$ cat config.mk
export PLATFORM = ihp-sg13g2
export DESIGN_NAME = maxpool1_layer
export DESIGN_NICKNAME = d
export VERILOG_FILES = /design/src/rtl/maxpool1_layer_pkg.sv /design/src/rtl/maxpool1_layer_channel.sv /design/src/rtl/maxpool1_layer.sv
export SDC_FILE = /design/constraint.sdc
export NUM_CORES = 1
export LEC_CHECK = 0
export BUFFER_PORTS_ARGS = -buffer_cell sg13g2_buf_2
export CORE_ASPECT_RATIO = 1.75
export CORE_UTILIZATION = 42
export CTS_CLUSTER_DIAMETER = 80
export DETAILED_ROUTE_END_ITERATION = 12
export PLACE_DENSITY = 0.6
export SYNTH_ARGS = -nofsm -noshare
export SYNTH_HDL_FRONTEND = slang
export SYNTH_HIERARCHICAL = 1
export SYNTH_SLANG_ARGS = --single-unit
$ cat constraint.sdc
create_clock -name clk -period 3.3 [get_ports clk]
set_input_delay 0.495 -clock clk [delete_from_list [all_inputs] [get_ports clk]]
set_output_delay 0.495 -clock clk [all_outputs]
set_load 0.03 [all_outputs]
$ cat src/rtl/maxpool1_layer_pkg.sv
// ----------------------------------------------------------------------------
// maxpool1_layer_pkg
// Shared CNN parameters for the first conv/pool stage. conv1_layer and
// maxpool1_layer both take their defaults from here.
//   DATA_W  : conv sample width (signed two's complement)
//   IMG_W   : conv feature-map width and height (28-5+1), must be even
//   POOL_W  : pooled map width and height (IMG_W/2)
// ----------------------------------------------------------------------------
package maxpool1_layer_pkg;

    localparam int DATA_W = 12;
    localparam int IMG_W  = 24;
    localparam int POOL_W = IMG_W / 2;

    // Counter width for a 0..n-1 counter, never less than one bit
    function automatic int cntWidth(input int n);
        return (n > 1) ? $clog2(n) : 1;
    endfunction

endpackage

$ cat src/rtl/maxpool1_layer_channel.sv
// ----------------------------------------------------------------------------
// maxpool_channel
// One channel of the 2x2 max-pool with ReLU. The horizontal max of each
// pixel pair is formed on odd columns; on even rows it is parked in a line
// buffer, on odd rows it is combined with the parked value to finish the
// 2x2 window.
// Ports:
//   i_clk      : clock
//   i_rst_n    : asynchronous active-low reset
//   i_valid    : i_sample carries a valid pixel this cycle
//   i_col_odd  : current pixel sits in an odd column
//   i_row_odd  : current pixel sits in an odd row
//   i_addr     : line buffer entry (col/2)
//   i_sample   : signed conv sample
//   o_pool     : registered ReLU(2x2 max), holds between updates
// ----------------------------------------------------------------------------
module maxpool_channel
    import maxpool1_layer_pkg::*;
#(
    parameter int DATA_W = maxpool1_layer_pkg::DATA_W,
    parameter int IMG_W  = maxpool1_layer_pkg::IMG_W,
    localparam int POOL_W = IMG_W / 2,
    localparam int ADDR_W = cntWidth(IMG_W) - 1
) (
    input  logic                     i_clk,
    input  logic                     i_rst_n,
    input  logic                     i_valid,
    input  logic                     i_col_odd,
    input  logic                     i_row_odd,
    input  logic [ADDR_W-1:0]        i_addr,
    input  logic signed [DATA_W-1:0] i_sample,
    output logic signed [DATA_W-1:0] o_pool
);

    logic signed [DATA_W-1:0] r_pair;
    logic signed [DATA_W-1:0] r_pool;
    logic signed [DATA_W-1:0] r_line [POOL_W];
    logic signed [DATA_W-1:0] w_hmax;
    logic signed [DATA_W-1:0] w_vmax;
    logic signed [DATA_W-1:0] w_relu;

    // Horizontal max of the pair, vertical max against the parked row, then
    // ReLU: a set sign bit means negative, which clamps to zero
    always_comb begin
        w_hmax = (r_pair > i_sample) ? r_pair : i_sample;
        w_vmax = (r_line[i_addr] > w_hmax) ? r_line[i_addr] : w_hmax;
        w_relu = w_vmax[DATA_W-1] ? '0 : w_vmax;
    end

    always_ff @(posedge i_clk or negedge i_rst_n) begin
        if (!i_rst_n) begin
            r_pair <= '0;
            r_pool <= '0;
        end else if (i_valid) begin
            if (!i_col_odd) begin
                r_pair <= i_sample;
            end else if (i_row_odd) begin
                r_pool <= w_relu;
            end
        end
    end

    // No reset: every entry is written on an even row before it is read
    always_ff @(posedge i_clk) begin
        if (i_valid && i_col_odd && !i_row_odd) begin
            r_line[i_addr] <= w_hmax;
        end
    end

    assign o_pool = r_pool;

endmodule

$ cat src/rtl/maxpool1_layer.sv
// ----------------------------------------------------------------------------
// maxpool1_layer
// 2x2 / stride-2 max-pool with ReLU over the three conv1 channels. Shared
// raster counters advance only on valid pixels; each channel does its own
// compare and line buffering.
// Ports:
//   clk, rst_n             : clock, asynchronous active-low reset
//   valid_in               : conv_in_* carry one valid pixel this cycle
//   conv_in_1..3           : signed conv samples, raster order
//   pool_out_1..3          : pooled, non-negative results (held when idle)
//   valid_out              : pool_out_* updated this cycle (one-cycle pulse)
// ----------------------------------------------------------------------------
module maxpool1_layer
    import maxpool1_layer_pkg::*;
#(
    parameter int DATA_W = maxpool1_layer_pkg::DATA_W,
    parameter int IMG_W  = maxpool1_layer_pkg::IMG_W
) (
    input  logic                     clk,
    input  logic                     rst_n,
    input  logic                     valid_in,
    input  logic signed [DATA_W-1:0] conv_in_1,
    input  logic signed [DATA_W-1:0] conv_in_2,
    input  logic signed [DATA_W-1:0] conv_in_3,
    output logic signed [DATA_W-1:0] pool_out_1,
    output logic signed [DATA_W-1:0] pool_out_2,
    output logic signed [DATA_W-1:0] pool_out_3,
    output logic                     valid_out
);

    localparam int CNT_W  = cntWidth(IMG_W);
    localparam int ADDR_W = CNT_W - 1;

    logic [CNT_W-1:0]  r_col;
    logic [CNT_W-1:0]  r_row;
    logic              r_valid_out;
    logic              w_col_odd;
    logic              w_row_odd;
    logic              w_col_last;
    logic              w_row_last;
    logic [ADDR_W-1:0] w_addr;

    assign w_col_odd  = r_col[0];
    assign w_row_odd  = r_row[0];
    assign w_col_last = (r_col == CNT_W'(IMG_W - 1));
    assign w_row_last = (r_row == CNT_W'(IMG_W - 1));
    assign w_addr     = r_col[CNT_W-1:1];

    // Raster position of the next valid pixel; a frame end rolls straight
    // into (0,0) of the next frame
    always_ff @(posedge clk or negedge rst_n) begin
        if (!rst_n) begin
            r_col       <= '0;
            r_row       <= '0;
            r_valid_out <= 1'b0;
        end else begin
            r_valid_out <= valid_in && w_col_odd && w_row_odd;
            if (valid_in) begin
                if (w_col_last) begin
                    r_col <= '0;
                    r_row <= w_row_last ? '0 : r_row + 1'b1;
                end else begin
                    r_col <= r_col + 1'b1;
                end
            end
        end
    end

    assign valid_out = r_valid_out;

    maxpool_channel #(.DATA_W(DATA_W), .IMG_W(IMG_W)) u_ch1 (
        .i_clk(clk), .i_rst_n(rst_n), .i_valid(valid_in),
        .i_col_odd(w_col_odd), .i_row_odd(w_row_odd), .i_addr(w_addr),
        .i_sample(conv_in_1), .o_pool(pool_out_1)
    );

    maxpool_channel #(.DATA_W(DATA_W), .IMG_W(IMG_W)) u_ch2 (
        .i_clk(clk), .i_rst_n(rst_n), .i_valid(valid_in),
        .i_col_odd(w_col_odd), .i_row_odd(w_row_odd), .i_addr(w_addr),
        .i_sample(conv_in_2), .o_pool(pool_out_2)
    );

    maxpool_channel #(.DATA_W(DATA_W), .IMG_W(IMG_W)) u_ch3 (
        .i_clk(clk), .i_rst_n(rst_n), .i_valid(valid_in),
        .i_col_odd(w_col_odd), .i_row_odd(w_row_odd), .i_addr(w_addr),
        .i_sample(conv_in_3), .o_pool(pool_out_3)
    );

endmodule

==> metrics.yaml, run 1 <==
job:
  cap_violations: 0
worst_setup_path:
  reg2reg_slack_ns: 0.36
  cpMostUsedCell: "buf_1"
  crit_family: "compound AO/OA/AOI/OAI gates"
  worstPathArrival_ns: 3.13
  cp_num_buf_inv: 5
  cp_slowest_stage_delay_ns: 0.30
  crit_fanout: 8
  critical_path_required_ns: 3.49
  path_class: "reg -> reg"
  cp-start-kind: "flop"
  r2r-end: "u_ch3/o_pool[7]$_DFFE_PN0P_"
  cp_cell_sequence: "buf_1 > buf_2 > buf_1 > buf_1 > mux4_1 > a21oi_1 > o21ai_1 > a22oi_1 > nand3_1 > a221oi_1 > o21ai_1 > and2_1 > buf_1 > o21ai_1"
  critPathCaptureType: "flop"
  cp_slowest_cell: "dfrbpq_1"
  regToRegStartpoint: "r_col[2]$_DFFE_PN0P_"
  worst-r2r-cell-count: 14
power:
  p_int_uw: 21040
  p_per_area_nw_per_um2: 532.8
  clkPwrFrac_pct: 21.3
  p_comb_share_pct: 33.8
  ir_drop_uv: 12070
  switching_share_pct: 28.97
  netSwitchingPower_uw: 8585
  p_seq_share_pct: 44.9
  p_leak_uw: 3.903
final_layout:
  antenna_cells: 0
  fin_util_pct: 49.43
  drive_gt1_share_pct: 7.295
  seqCellArea_um2: 24890
  syn2layout_area_growth_pct: 16.43
  multi_input_area_um2: 19930
  nets: 3174
  fin_cells: 3153
  nFillCells: 6254
place:
  place_hpwl_um: 75270
  place_congestion: 0.4954
  portBuffers: 72
  place_inst: 3051
drt:
  drtPass1Iterations: 5
  vias: 20340
  viasPerCell: 6.452
  routed_wl_um: 95960
  wl_per_cell_um: 30.43
  drtIter0Drc: 1271
  drc: 0
  ant_nets: 0
hold_path:
  worstHoldStart: "u_ch1/o_pool[10]$_DFFE_PN0P_"
  min_path_cells: 2
  hp-class: "reg -> reg"
  hold_end: "u_ch1/o_pool[10]$_DFFE_PN0P_"
clocking:
  cts_buffers: 82
  cts_setup_buffers: 0
  cts_tree: "done"
  root_buffer: "buf_16"
  clk_pin_slew_worst_paths_ns: 0.02
  cts_resized: 0
  cts.sinks: 508
  insertion_delay_ns: 0.34
  clock_path_buffers: 3
  ctsHtreeMaxLevel: 4
  cts_hold_buffers: 0
synthesis:
  synth.most_common_cell: "dfrbpq_1"
  syn_area_um2: 47770
  synth_cells: 2526
  syn_avg_cell_area_um2: 18.91
  netlist_top_cells_count: "dfrbpq_1 (508), nor2_1 (417), a21oi_1 (406)"
  synth_top_area_share_pct: 52.10
  yosys_warnings: 6
  synth_ff_type: "dfrbpq_1"
  synth_area_leaders: "dfrbpq_1 (52%), mux4_1 (8.2%), a21oi_1 (7.7%), nor2_1 (6.3%), mux2_1 (6.2%)"
  yosysUniqueCellTypes: 42
  ys_seq_area_share_pct: 52.10
  ys_ff_latch: 508
  yosysTopAreaCell: "dfrbpq_1"
die:
  start_util_pct: 42.46
  tap_cells: 0
  die_width_um: 289.9
  die_y_um: 481.1
  placementRows: 117
  core-area_um2: 112500
  io_pins: 76
  die_area_um2: 139500
grt:
  grt_max_degree: 17
  grtUsageTotal_pct: 8.988
  grt_pass1_wl_um: 147400
  grt_pass1_vias: 20250
  overflow: 0
  antenna_found_initial: 0
timing:
  maxSlewHeadroom_pct: 76.79
  fmax_mhz: 339.9
  tightest_slew_ns: 0.5819
  fin_worst_skew_ns: 0.01485
  finalHoldViolCount: 0
  finalMaxSlewViolations: 0
  setup_viol: 0
  fin_crit_sh_pct: 89.16
  min_period_ns: 2.942
  rsz0062_at_grt: "no"
  final.setup.tns_ns: 0
  drv_fanout: 1
run_status:
  status: "complete, but fails checks"
  violations: "max-fanout violations"
-- registers in the layout (all words and copies together) (netlist names) --
name          flops
u_ch2/o_pool     11
valid_out         1
r_col             5
u_ch2/r_pair     12
u_ch2/r_line    144
u_ch1/o_pool     11
u_ch1/r_line    144
u_ch3/o_pool     11
r_row             1
u_ch3/r_pair     12
u_ch3/r_line    144
u_ch1/r_pair     12
-- layout make-up --
class / instances / share of cell area, %
Inverter: 60 / 0.5970
Multi-Input combinational cell: 1695 / 35.83
Tie cell: 435 / 5.677
Clock inverter: 4 / 0.04567
Timing Repair Buffer: 353 / 5.106
Clock buffer: 98 / 7.993
Sequential cell: 508 / 44.75
-- power groups by stage --
stage | sequential (uW) | clock (uW) | combinational (uW)
2_1_floorplan | 13000 | 0 | 7700
3_3_place_gp | 13300 | 0 | 9810
3_5_place_dp | 13400 | 0 | 9960
4_1_cts | 13300 | 6370 | 10000
5_1_grt | 13500 | 6610 | 11000
6_report | 13300 | 6300 | 10000
-- cells in the final DEF, fill, tap and decap left out, types with 3 or more instances in the layout --
cell type and n:
nand2_1 59, inv_1 61, a21oi_2 12, xnor2_1 16
nor3_1 13, and3_1 6, or4_1 7, dfrbpq_1 508
a21o_1 35, nand2b_1 68, tiehi 432, nand4_1 17
o21ai_1 106, a22oi_1 36, or2_1 10, nor4_2 5
buf_1 254, and4_1 9, nand3b_1 20, and2_1 33
buf_2 91, a21oi_1 406, or3_1 3, nand2_2 3
nor4_1 17, mux4_1 103, nor2_1 417, nor3_2 3
a221oi_1 32, nor2b_1 34, mux2_1 163, buf_8 6
xor2_1 11, nand3_1 44, tielo 3, buf_16 98
-- stage by stage --
step           power (uW)  hold slack, ns  area, um^2  worst slack, ns
3_3_place_gp        23080          0.2804       51140           0.2473
6_report            29630          0.2903       55620           0.3576
5_1_grt             31120          0.2814       55620           0.1384
2_1_floorplan       20720          0.2810       50880           0.8991
4_1_cts             29700          0.2916       55620           0.3928
3_5_place_dp        23330          0.2849       51140           0.1963
-- logic make-up after synthesis --
kind of cell              count (synthesis)  synth area share (%)
AOI/OAI and AO/OA                       627                 12.81
xor gates and xnor gates                 27                0.8205
buffers and inverters                   317                 6.089
DFF                                     508                 52.10
muxes                                   266                 14.41
other                                     6               0.09116
and+or+nand+nor                         775                 13.68
-- metal layers --
layer,wire (um),up-vias,GRT usage (%)
Metal5,44,-,0
Metal4,5365,11,0.8763
Metal3,33910,611,11.15
Metal2,56640,9558,25.59
Metal1,-,10160,-
-- worst register-to-register path: stages (launching register included) --
cell and delay, ns:
dfrbpq_1 0.30, buf_1 0.23, buf_2 0.20, buf_1 0.26
buf_1 0.18, mux4_1 0.15, a21oi_1 0.25, o21ai_1 0.23
a22oi_1 0.13, nand3_1 0.12, a221oi_1 0.25, o21ai_1 0.11
and2_1 0.13, buf_1 0.15, o21ai_1 0.11
-- worst max-delay path by stage --
stage                                   to  slack [ns]  cells past startpoint            startpoint
6_report       u_ch3/o_pool[7]$_DFFE_PN0P_        0.36                     14  r_col[2]$_DFFE_PN0P_
3_5_place_dp   u_ch2/o_pool[4]$_DFFE_PN0P_        0.20                     16         conv_in_2[10]
2_1_floorplan  u_ch2/o_pool[7]$_DFFE_PN0P_        0.90                     16         conv_in_2[10]
4_1_cts        u_ch3/o_pool[7]$_DFFE_PN0P_        0.39                     14  r_col[2]$_DFFE_PN0P_
3_3_place_gp   u_ch2/o_pool[9]$_DFFE_PN0P_        0.25                     16          conv_in_2[6]
5_1_grt        u_ch3/o_pool[7]$_DFFE_PN0P_        0.14                     14  r_col[2]$_DFFE_PN0P_
No activity file was read; power rests on OpenSTA's default activity.
==> run 2: changes to the inputs <==
- CORE_MARGIN: not set -> 18
- CORE_UTILIZATION: 42 -> 55
- PLACE_DENSITY: 0.6 -> 0.75
==> run 2 against run 1 <==
The run still ends with max-fanout violations unresolved. Fmax increased by 1.0%. Clock power shrank 15%. Combinational power about the same. Largest cell class unchanged.
==> metrics.yaml, run 2 (synthesis gave the netlist of run 1 again) <==
worst_setup_path:
  critPathLaunch: "r_col[2]$_DFFE_PN0P_"
  worst-r2r-cell-count: 14
  cp-start-kind: "flop"
  reg2reg_slack_ns: 0.39
  critPathCaptureType: "flop"
  r2r-end: "u_ch1/o_pool[6]$_DFFE_PN0P_"
  path_class: "reg -> reg"
  worstPathArrival_ns: 3.09
  regToRegStartpoint: "r_col[2]$_DFFE_PN0P_"
  cp-endpoint: "u_ch1/o_pool[6]$_DFFE_PN0P_"
  crit_fanout: 8
  critical_path_required_ns: 3.48
hold_path:
  hp-class: "reg -> reg"
die:
  start_util_pct: 55.75
  core-area_um2: 85690
  die_y_um: 425.9
  io_pins: 76
  die_area_um2: 110200
  tap_cells: 0
  placementRows: 102
  die_width_um: 258.8
clocking:
  insertion_delay_ns: 0.32
  cts.sinks: 508
  cts_setup_buffers: 0
  cts_tree: "done"
  cts_hold_buffers: 0
  root_buffer: "buf_16"
  clock_path_buffers: 3
  clk_pin_slew_worst_paths_ns: 0.02
  cts_buffers: 81
  ctsHtreeMaxLevel: 4
  cts_resized: 0
timing:
  maxSlewHeadroom_pct: 78.96
  fin_crit_sh_pct: 88.26
  tightest_slew_ns: 0.5275
  setup_viol: 0
  fmax_mhz: 343.3
  fin_worst_skew_ns: 0.01437
  finalHoldViolCount: 0
  whs_ns: 0.3006
  drv_fanout: 1
  rsz0062_at_grt: "no"
  min_period_ns: 2.913
  final.setup.tns_ns: 0
  finalMaxSlewViolations: 0
grt:
  overflow: 0
  antenna_found_initial: 1
  grt_pass1_wl_um: 142200
  grt_max_degree: 17
  grt_pass1_vias: 20180
  grtUsageTotal_pct: 10.79
place:
  place_hpwl_um: 71400
  place_congestion: 0.5119
  placed_area_um2: 50920
  portBuffers: 72
power:
  p_per_area_nw_per_um2: 523.2
  ir_drop_uv: 7147
  p_leak_uw: 2.304
  power_uw: 28570
final_layout:
  nets: 3153
  antenna_cells: 0
  reg_top3: "u_ch1/r_line x144, u_ch2/r_line x144, u_ch3/r_line x144"
  layout_commonest_cell: "dfrbpq_1"
  finalInstanceArea_um2: 54600
  nFillCells: 4038
  syn2layout_area_growth_pct: 14.31
  final_cell_mix: "dfrbpq_1 (508), tiehi (432), nor2_1 (417), a21oi_1 (406), buf_1 (237)"
  drive_gt1_share_pct: 6.744
run_status:
  violations: "max-fanout violations"
  status: "complete, but fails checks"
drt:
  drtPass1Iterations: 5
  routed.top_layer: "Metal5"
  routed_wl_um: 91930
  wl_metal3_um: 32220
  drtIter0Drc: 1523
  viasPerCell: 6.618
  wl_metal4_um: 6531
  vias: 20610
  wl_per_cell_um: 29.52
  drc: 0
  metal2Wirelength_um: 53160
  ant_nets: 0
job:
  cap_violations: 0
[run 2: changes by cell type in the layout (fill, tap and decap cells not counted)]
cell    delta
buf_16    -17
buf_4      -1
inv_1      -2
buf_1     -17
buf_8      -5
buf_2      +3
[run 2: worst max-delay path, stage by stage (launching register included)]
cell      delay, ns
dfrbpq_1       0.29
buf_1          0.27
buf_1          0.22
mux4_1         0.19
a221oi_1       0.22
buf_1          0.23
nand2b_1       0.16
nor3_1         0.06
o21ai_1        0.14
nand3_1        0.11
a221oi_1       0.24
o21ai_1        0.21
buf_1          0.18
a221oi_1       0.17
o21ai_1        0.07
[run 2: worst min-delay path by stage]
stage                     cells after the start                            end                           from
after floorplan                               2  u_ch1/r_line[1][10]$_DFFE_PP_  u_ch1/r_line[1][10]$_DFFE_PP_
after global placement                        2   u_ch3/r_line[4][2]$_DFFE_PP_   u_ch3/r_line[4][2]$_DFFE_PP_
after detailed placement                      2   u_ch3/r_line[2][5]$_DFFE_PP_   u_ch3/r_line[2][5]$_DFFE_PP_
after CTS                                     2   u_ch3/r_line[2][5]$_DFFE_PP_   u_ch3/r_line[2][5]$_DFFE_PP_
after global routing                          3    u_ch2/r_pair[4]$_DFFE_PN0P_                   conv_in_2[4]
final                                         2   u_ch3/r_line[0][9]$_DFFE_PP_   u_ch3/r_line[0][9]$_DFFE_PP_
[run 2: layout make-up]
type	instances	area, um^2	area share [%]
clock inverters	2	14.52	0.02658
multi-input cells	1695	19930	36.50
tie cells	435	3157	5.782
flip-flops and latches	508	24890	45.58
inverters	60	332.0	0.6081
repair buffers	333	2611	4.782
clock buffers	81	3674	6.729
[run 2: metal layers]
metal	up-vias	GRT usage, %
Metal1	10100	-
Metal2	9670	30.27
Metal3	831	13.52
Metal4	4	0.9267
Metal5	-	0
[run 2: where the power goes]
part	switching, uW	internal [uW]
sequential	1110	12200
clock	1810	3570
combinational	5430	4460
[run 2: stage by stage]
step	std cells	setup WS (ns)	util (%)
2_1_floorplan	2955	0.8991	-
3_3_place_gp	3031	0.2247	59.42
3_5_place_dp	3031	0.1620	59.42
4_1_cts	3114	0.4019	63.73
5_1_grt	3114	0.1437	63.73
6_report	3114	0.3875	63.73
